## src/rtl/wb_bus_watchdog.sv

```systemverilog
// Wishbone bus watchdog between the CPU master port and the interconnect: forwards accesses,
// terminates hung or erroring ones with FAULT_DATA, and logs faults in a small control slave.
module wb_bus_watchdog #(
    parameter int unsigned TIMEOUT_CYCLES = 255,
    parameter int unsigned CNT_W          = 8,
    parameter logic [31:0] FAULT_DATA     = 32'hDEAD_BEEF
) (
    input  logic        wb_clk_i,
    input  logic        wb_rst_ni,
    input  logic [31:0] wbs_adr_i,
    input  logic [31:0] wbs_dat_i,
    input  logic [3:0]  wbs_sel_i,
    input  logic        wbs_we_i,
    input  logic        wbs_cyc_i,
    input  logic        wbs_stb_i,
    output logic [31:0] wbs_dat_o,
    output logic        wbs_ack_o,
    output logic [31:0] wbm_adr_o,
    output logic [31:0] wbm_dat_o,
    output logic [3:0]  wbm_sel_o,
    output logic        wbm_we_o,
    output logic        wbm_cyc_o,
    output logic        wbm_stb_o,
    input  logic [31:0] wbm_dat_i,
    input  logic        wbm_ack_i,
    input  logic        wbm_err_i,
    input  logic        wbc_adr_i,
    input  logic [31:0] wbc_dat_i,
    input  logic        wbc_we_i,
    input  logic        wbc_cyc_i,
    input  logic        wbc_stb_i,
    output logic [31:0] wbc_dat_o,
    output logic        wbc_ack_o,
    output logic        irq_o
);

    typedef enum logic [1:0] {S_IDLE, S_WAIT, S_ABORT} state_e;

    state_e           state_q, state_d;
    logic [CNT_W-1:0] cnt_q, cnt_d;
    logic             req;
    logic             rec_err, rec_to;

    logic             fault_q, fault_d;
    logic             kind_q, kind_d;
    logic [7:0]       count_q, count_d;
    logic [7:0]       count_base;
    logic [31:0]      fault_addr_q, fault_addr_d;
    logic             wbc_ack_q;
    logic [31:0]      wbc_dat_q;
    logic             wbc_req;
    logic             clr;
    logic [31:0]      status_w;
    logic             unused_wbc_dat;

    assign wbm_adr_o = wbs_adr_i;
    assign wbm_dat_o = wbs_dat_i;
    assign wbm_sel_o = wbs_sel_i;
    assign wbm_we_o  = wbs_we_i;

    assign req = wbs_cyc_i & wbs_stb_i;

    always_comb begin
        state_d   = state_q;
        cnt_d     = cnt_q;
        wbm_cyc_o = wbs_cyc_i;
        wbm_stb_o = wbs_stb_i;
        wbs_ack_o = 1'b0;
        wbs_dat_o = wbm_dat_i;
        rec_err   = 1'b0;
        rec_to    = 1'b0;
        case (state_q)
            S_IDLE: begin
                if (req) begin
                    if (wbm_err_i) begin
                        wbs_ack_o = 1'b1;
                        wbs_dat_o = FAULT_DATA;
                        rec_err   = 1'b1;
                    end else if (wbm_ack_i) begin
                        wbs_ack_o = 1'b1;
                    end else begin
                        state_d = S_WAIT;
                        cnt_d   = CNT_W'(1);
                    end
                end
            end
            S_WAIT: begin
                // A withdrawn request ends the wait silently; no ack may be given without stb.
                if (!req) begin
                    state_d = S_IDLE;
                    cnt_d   = '0;
                end else if (wbm_err_i) begin
                    wbs_ack_o = 1'b1;
                    wbs_dat_o = FAULT_DATA;
                    rec_err   = 1'b1;
                    state_d   = S_IDLE;
                    cnt_d     = '0;
                end else if (wbm_ack_i) begin
                    wbs_ack_o = 1'b1;
                    state_d   = S_IDLE;
                    cnt_d     = '0;
                end else if (cnt_q == CNT_W'(TIMEOUT_CYCLES)) begin
                    state_d = S_ABORT;
                    cnt_d   = '0;
                end else begin
                    cnt_d = cnt_q + CNT_W'(1);
                end
            end
            S_ABORT: begin
                wbm_cyc_o = 1'b0;
                wbm_stb_o = 1'b0;
                wbs_ack_o = req;
                wbs_dat_o = FAULT_DATA;
                rec_to    = 1'b1;
                state_d   = S_IDLE;
                cnt_d     = '0;
            end
            default: begin
                state_d = S_IDLE;
                cnt_d   = '0;
            end
        endcase
        if (!wb_rst_ni) begin
            wbm_cyc_o = 1'b0;
            wbm_stb_o = 1'b0;
            wbs_ack_o = 1'b0;
            rec_err   = 1'b0;
            rec_to    = 1'b0;
        end
    end

    always_ff @(posedge wb_clk_i or negedge wb_rst_ni) begin
        if (!wb_rst_ni) begin
            state_q <= S_IDLE;
            cnt_q   <= '0;
        end else begin
            state_q <= state_d;
            cnt_q   <= cnt_d;
        end
    end

    assign wbc_req        = wbc_cyc_i & wbc_stb_i & ~wbc_ack_q;
    assign clr            = wbc_req & wbc_we_i & ~wbc_adr_i & wbc_dat_i[0];
    assign status_w       = {16'h0, count_q, 6'h0, kind_q, fault_q};
    assign unused_wbc_dat = ^wbc_dat_i[31:1];

    // Clear is applied first so a coincident fault record lands on a cleared log.
    always_comb begin
        fault_d      = fault_q;
        kind_d       = kind_q;
        fault_addr_d = fault_addr_q;
        count_base   = clr ? 8'h00 : count_q;
        count_d      = count_base;
        if (clr) begin
            fault_d = 1'b0;
            kind_d  = 1'b0;
        end
        if (rec_err | rec_to) begin
            fault_d      = 1'b1;
            kind_d       = rec_to;
            fault_addr_d = wbs_adr_i;
            count_d      = (count_base == 8'hFF) ? 8'hFF : count_base + 8'd1;
        end
    end

    always_ff @(posedge wb_clk_i or negedge wb_rst_ni) begin
        if (!wb_rst_ni) begin
            fault_q      <= 1'b0;
            kind_q       <= 1'b0;
            count_q      <= '0;
            fault_addr_q <= '0;
            wbc_ack_q    <= 1'b0;
            wbc_dat_q    <= '0;
        end else begin
            fault_q      <= fault_d;
            kind_q       <= kind_d;
            count_q      <= count_d;
            fault_addr_q <= fault_addr_d;
            wbc_ack_q    <= wbc_cyc_i & wbc_stb_i & ~wbc_ack_q;
            if (wbc_req && !wbc_we_i) begin
                wbc_dat_q <= wbc_adr_i ? fault_addr_q : status_w;
            end
        end
    end

    assign wbc_ack_o = wbc_ack_q;
    assign wbc_dat_o = wbc_dat_q;
    assign irq_o     = fault_q;

endmodule

```

## config.mk

```make
export PLATFORM = ihp-sg13g2
export DESIGN_NAME = wb_bus_watchdog
export DESIGN_NICKNAME = d
export VERILOG_FILES = /design/src/rtl/wb_bus_watchdog.sv
export SDC_FILE = /design/constraint.sdc
export NUM_CORES = 1
export LEC_CHECK = 0
export BUFFER_PORTS_ARGS = -buffer_cell sg13g2_buf_2
export CELL_PAD_IN_SITES_DETAIL_PLACEMENT = 1
export CELL_PAD_IN_SITES_GLOBAL_PLACEMENT = 1
export CORE_MARGIN = 17
export CORE_UTILIZATION = 31
export CTS_BUF_LIST = sg13g2_buf_4
export CTS_CLUSTER_DIAMETER = 100
export CTS_CLUSTER_SIZE = 7
export DETAILED_ROUTE_END_ITERATION = 16
export PLACE_DENSITY = 0.76
export SETUP_SLACK_MARGIN = 0.1
export SKIP_LAST_GASP = 1
export SLEW_MARGIN = 25
export SYNTH_ARGS = -nofsm -noshare
export SYNTH_HDL_FRONTEND = slang
export SYNTH_SLANG_ARGS = --single-unit
```

## constraint.sdc

```tcl
create_clock -name wb_clk_i -period 1 [get_ports wb_clk_i]
set_input_delay 0.15 -clock wb_clk_i [delete_from_list [all_inputs] [get_ports wb_clk_i]]
set_output_delay 0.15 -clock wb_clk_i [all_outputs]
set_load 0.05 [all_outputs]
```

== Yosys cells after proc, flatten, opt, wreduce, memory -nomap -nowiden ==
Cells that the tools add are included.

* Register bits after elaboration: 85
* Input bits: 143
* Output and inout bits: 138
* Word-level logic and storage cells: 75

* Add/subtract/negate cells: 2
* Equal/unequal tests: 8
* Mux-type cells: 41
* Bitwise operators: 9
* Reductions and logical operators: 7

{| class="wikitable"
|+ Operators by type and width
! operator !! number
|-
| 2-to-1 mux 32 bit || 3
|-
| 2-to-1 mux 8 bit || 10
|-
| one-hot mux 32 bit (2 select lines) || 1
|-
| 2-to-1 mux 1 bit || 17
|-
| adder 8 x 1 -> 8 bit, second input constant || 2
|-
| equality test 8 bit, second input constant || 2
|-
| one-hot mux 8 bit (2 select lines) || 1
|-
| 2-to-1 mux 2 bit || 7
|-
| bitwise AND 1 bit || 6
|-
| != test 2 bit, second input constant || 3
|-
| != test 5 bit, second input constant || 1
|-
| one-hot mux 2 bit (2 select lines) || 1
|-
| AND reduction 4 bit || 1
|-
| AND reduction 3 bit || 1
|-
| equality test 2 x 1 -> 1 bit, second input constant || 1
|-
| equality test 2 bit, second input constant || 1
|-
| zero test 2 bit || 1
|-
| inverter 1 bit || 2
|-
| one-hot mux 1 bit (2 select lines) || 1
|-
| nonzero test 2 bit || 1
|-
| OR reduction 2 bit || 1
|-
| logical AND 1 bit || 1
|-
| zero test 1 bit || 1
|-
| OR 1 bit || 1
|}

== Depth between registers and ports, before layout ==
* Depth after elaboration: 9
* Mapped depth: 7
* Mapped depth without buffers: 4

== Worst setup path after synthesis ==
OpenSTA, ideal clock, no wires.

* Kind: reg2reg
* Start: register wbc_ack_q, in the netlist wbc_ack_o
* End: register wbc_dat_q[20], in the netlist wbc_dat_o[20]
* Library setup time: 0.128 ns
* Arrival time: 0.945 ns
* Data required time: 0.872 ns
* Slack: -0.073 ns
* Cell stages (with the launch flop): 8
* Path buffers: 3
* Clock period less this slack: 1.073 ns
* Cells stage by stage: dfrbpq_1 nand3b_1 buf_2 nor2_1 buf_2 buf_2 nand3_1 o21ai_1

* Word-level cells in the longest chain between the ends: 3

{| class="wikitable"
|+ Ends and longest elaborated chain
! element !! RTL line !! source
|-
| start: declaration || 49 || <nowiki>logic wbc_ack_q;</nowiki>
|-
| start signal: assignment || 179 || <nowiki>wbc_ack_q <= wbc_cyc_i & wbc_stb_i & ~wbc_ack_q;</nowiki>
|-
| inverter 1 bit || 142 || <nowiki>assign wbc_req = wbc_cyc_i & wbc_stb_i & ~wbc_ack_q;</nowiki>
|-
| bitwise AND 1 bit || 142 ||
|-
| logical AND 1 bit || 180 || <nowiki>if (wbc_req && !wbc_we_i) begin</nowiki>
|-
| end signal: assignment || 181 || <nowiki>wbc_dat_q <= wbc_adr_i ? fault_addr_q : status_w;</nowiki>
|-
| end: declaration || 50 || <nowiki>logic [31:0] wbc_dat_q;</nowiki>
|}

No other way between the ends.
A chain may end at the register's enable or synchronous reset.

== Worst setup path after layout ==
* Start: register state_q[1]
* End: output wbs_dat_o[20]

* Word-level cells in the longest chain between the ends: 3
* Elaborated cells between the ends (all ways): 5
* Classes of those cells: eq/ne (2); mux (1); reduce/logical (2)

{| class="wikitable"
|+ Ends and longest elaborated chain
! element !! RTL line !! source
|-
| start: declaration || 39 || <nowiki>state_e state_q, state_d;</nowiki>
|-
| start signal: assignment || 137 || <nowiki>state_q <= state_d;</nowiki>
|-
| equality test 2 x 1 -> 1 bit / zero test 2 bit (equally long branches) || 72 || <nowiki>case (state_q)</nowiki>
|-
| OR reduction 2 bit (no line) || - ||
|-
| one-hot mux 32 bit (2 select lines) * || 72 ||
|-
| end: declaration || 16 || <nowiki>output logic [31:0] wbs_dat_o,</nowiki>
|}

Every way passes the cells marked *; elsewhere a longest branch is shown, timed or not.

==> results.py <==
metrics = {
    "outcome": {
        "run_status": "complete, but fails checks",
        "violations": "max-fanout violations, negative setup slack",
    },
    "placed_design": {
        "gp_routability_congestion": 0.625,
        "place_hpwl_um": 16200,
        "dp.cells": 628,
        "io_buffers": 175,
    },
    "setup_path": {
        "worstSetupEndpointType": "output port",
        "cell_chain_of_the_critical_path": "nor2b_2 > a21oi_2 > buf_8 > buf_16 > and2_2 > buf_8",
        "timing.critical_path.mode_cell": "buf_8",
        "crit_slowest_cell": "dfrbpq_2",
        "worst_endpoint_data_arrival_time_ns": 1.09,
        "critical_path_peak_fanout": 8,
        "critical_path_class": "register to output port",
        "critical_path_required_ns": 0.85,
        "crit_path_max_incr_delay_ns": 0.20,
        "worstSetupStartpointType": "register",
    },
    "die": {
        "taps": 0,
        "floorplan.rows": 41,
        "die_width_um": 193,
        "initial_utilization_pct": 32.0,
        "fp.coreArea_um2": 24500,
        "design.die.area_um2": 37300,
        "pin_count": 281,
        "die_height_um": 193,
    },
    "timing": {
        "worstMarginPinSlew_ns": 0.225,
        "fmax_mhz": 805,
        "setup-violations-final": 78,
        "grt_setup_unrepaired": "true",
        "timing.final.max_slew_violations": 0,
        "timing_hold_violations_final": 0,
        "period_minus_slack_ns": 1.24,
        "post-route-worst-setup-slack_ns": -0.243,
        "post_route_fraction_of_the_period_consumed_by_the_critical_path_pct": 124,
        "fin_skew_ns": 0.0112,
        "slew_headroom_pct": 91.0,
        "fin_setup_tns_ns": -12.10,
        "fanout_violations": 1,
    },
    "power_and_ir_drop": {
        "total_leakage_power_nw": 871,
        "worst_ir_drop_vdd_mv": 9.55,
        "cellPowerDensity_nw_per_um2": 815,
        "total_power_w": 0.00914,
    },
    "routing": {
        "drt-wirelength-per-cell_um": 30.4,
        "detailroute.via_count": 3770,
        "initialDrtViolationCount": 200,
        "vias_per_cell": 5.51,
        "drc": 0,
        "drt-pass1-iter-count": 4,
        "drtAntennaViolNets": 0,
        "total_routed_length_um": 20800,
    },
    "synthesis": {
        "compound_gate_fraction_of_synth_area_pct": 9.13,
        "syn_inst": 468,
        "synthMuxAreaShare_pct": 8.32,
        "total_of_flip_flops_plus_latches_after_synthesis": 85,
        "dominantRegCellSynth": "dfrbpq_1",
        "post_synth_instance_area_um2": 7850,
        "net_count_synth": 611,
        "netlist-cell-type-count": 27,
        "synth-seq-area-share_pct": 53.0,
        "synth_xor_xnor_area_share_pct": 0,
        "post_synth.cell_area_avg_um2": 16.8,
        "synth_warnings": 1,
        "combinational_family_with_the_most_area_after_synthesis": "simple AND/OR/NAND/NOR gates",
        "synth_simple_gate_area_share_pct": 16.4,
    },
    "layout": {
        "layout.nets": 815,
        "instances_no_fill": 684,
        "ratio_of_cells_with_drive_above_1_in_the_final_layout_pct": 42.5,
        "antenna-diode-count": 0,
        "syn2layout_area_growth_pct": 42.8,
    },
    "clock_tree": {
        "cts.clk_slew.worst_paths_ns": 0.05,
        "cts_hold_repair.buffers": 0,
        "cts_tree": "done",
        "ctsHtreeMaxLevel": 4,
        "clk-insertion-delay-late_ns": 0.30,
        "clockBufferDepth": 2,
        "tritoncts.num_buffers": 17,
        "clock-sinks": 85,
        "cts_root_buffer": "buf_4",
    },
    "global_route": {
        "first_global_vias": 4198,
        "grt_first_pass_wirelength_um": 30700,
        "grt_total_ovfl": 0,
        "grt_max_degree": 17,
        "antenna_found_initial": 0,
        "grt_use_total_pct": 7.21,
    },
    "run": {
        "maxCapViolations": 0,
    },
    "hold_path": {
        "timing.hold.worst.class": "primary input to register",
    },
}
-- critical path: cells and delay by family, from the launching register on --
family / cells / cell delay [ns]
AO/OA/AOI/OAI: 1 / 0.11
buffers and inverters: 3 / 0.28
flip-flops: 1 / 0.20
AND/OR/NAND/NOR: 2 / 0.20
-- state kept, by name (all words and copies together) (netlist names) --
register / flops
fault_addr_q: 32
wbc_dat_o: 32
cnt_q: 8
count_q: 8
state_q: 2
irq_o: 1
kind_q: 1
wbc_ack_o: 1
-- cell usage after synthesis, drive strengths merged (6+ instances only) --
cell type  count  area share, %
o21ai         37            4.3
and3           9            1.5
and2          15            1.7
mux2          36            8.3
buf           98             11
a21o          13            2.1
a21oi         22            2.6
nor2          25            2.4
inv           37            2.6
nand3         31            3.6
nand2b        26            3.0
nor2b          6           0.69
dfrbpq        85             53
nand4          9            1.2
-- placed cells by master (no fill, tap or decap), types with 12 or more instances in the layout --
cell      count
buf_2       154
dfrbpq_1     81
inv_1        51
buf_1        50
buf_4        41
buf_8        41
o21ai_1      37
mux2_1       36
nand3_1      31
nand2b_1     21
a21oi_1      14
buf_16       14
nor2_2       13
a21o_1       12
nor2_1       12
-- metrics by stage --
stage               util, %  cell area [um^2]  hold WS (ns)  setup slack, ns
global route           45.7             11200        0.0114           -0.350
detailed placement     39.4              9680         0.286          -0.0870
floorplan                 -              8170         0.246           0.0294
finish                 45.7             11200        0.0529           -0.243
CTS                    43.7             10700        0.0382           -0.263
global placement       39.4              9670         0.278          -0.0617
-- logic make-up (layout without fill, tap and decap cells) --
logic type / count (synthesis) / count (layout)
and+or+nand+nor: 139 / 139
AOI/OAI and AO/OA: 73 / 73
buffers and inverters: 135 / 351
muxes: 36 / 36
DFF: 85 / 85
-- final cells by class --
type / instances / area [um^2]
clock buffer: 17 / 247
fill: 1643 / 13300
timing repair buffer: 283 / 3710
multi-input combinational: 248 / 2810
inverter: 37 / 201
clock inverter: 14 / 76.2
sequential: 85 / 4170
-- power breakdown --
group | total (W) | internal (W) | switching (W)
combinational | 0.00210 | 0.000874 | 0.00123
sequential | 0.00555 | 0.00534 | 0.000212
clock | 0.00148 | 0.000663 | 0.000820
total | 0.00914 | 0.00687 | 0.00226
-- per-layer routing --
layer   share of wire (%)  wire length, um  GRT usage (%)  vias to the layer above
Metal1                  -                -              -                     1971
Metal2                 52            10900           17.2                     1742
Metal3                 46             9560           11.9                       57
Metal4                1.6              339          0.333                        0
Metal5                  0                0              0                        -
-- repair_timing --
item                       in CTS  in global routing
setup endpoints to repair     111                118
pin swaps                      11                 10
gates resized for setup        80                 44
cloned                          0                  0
setup buffers                  13                 12
-- worst paths after layout --
| path | from | end | slack (ns) | cells past startpoint |
|---|---|---|---|---|
| setup / recovery | state_q[1] | wbs_dat_o[20] | -0.24 | 6 |
| hold / removal | wbs_adr_i[22] | fault_addr_q[22] | 0.05 | 2 |
| setup reg to reg | state_q[1] | fault_addr_q[26] | -0.14 | 8 |
| hold reg to reg | fault_addr_q[26] | wbc_dat_o[26] | 0.30 | 2 |
| max in group asynchronous | wb_rst_ni | wbc_dat_o[2] | 0.31 | 5 |
| min in group asynchronous | wb_rst_ni | count_q[3] | 0.08 | 1 |
(Power assumes the default switching activity.)
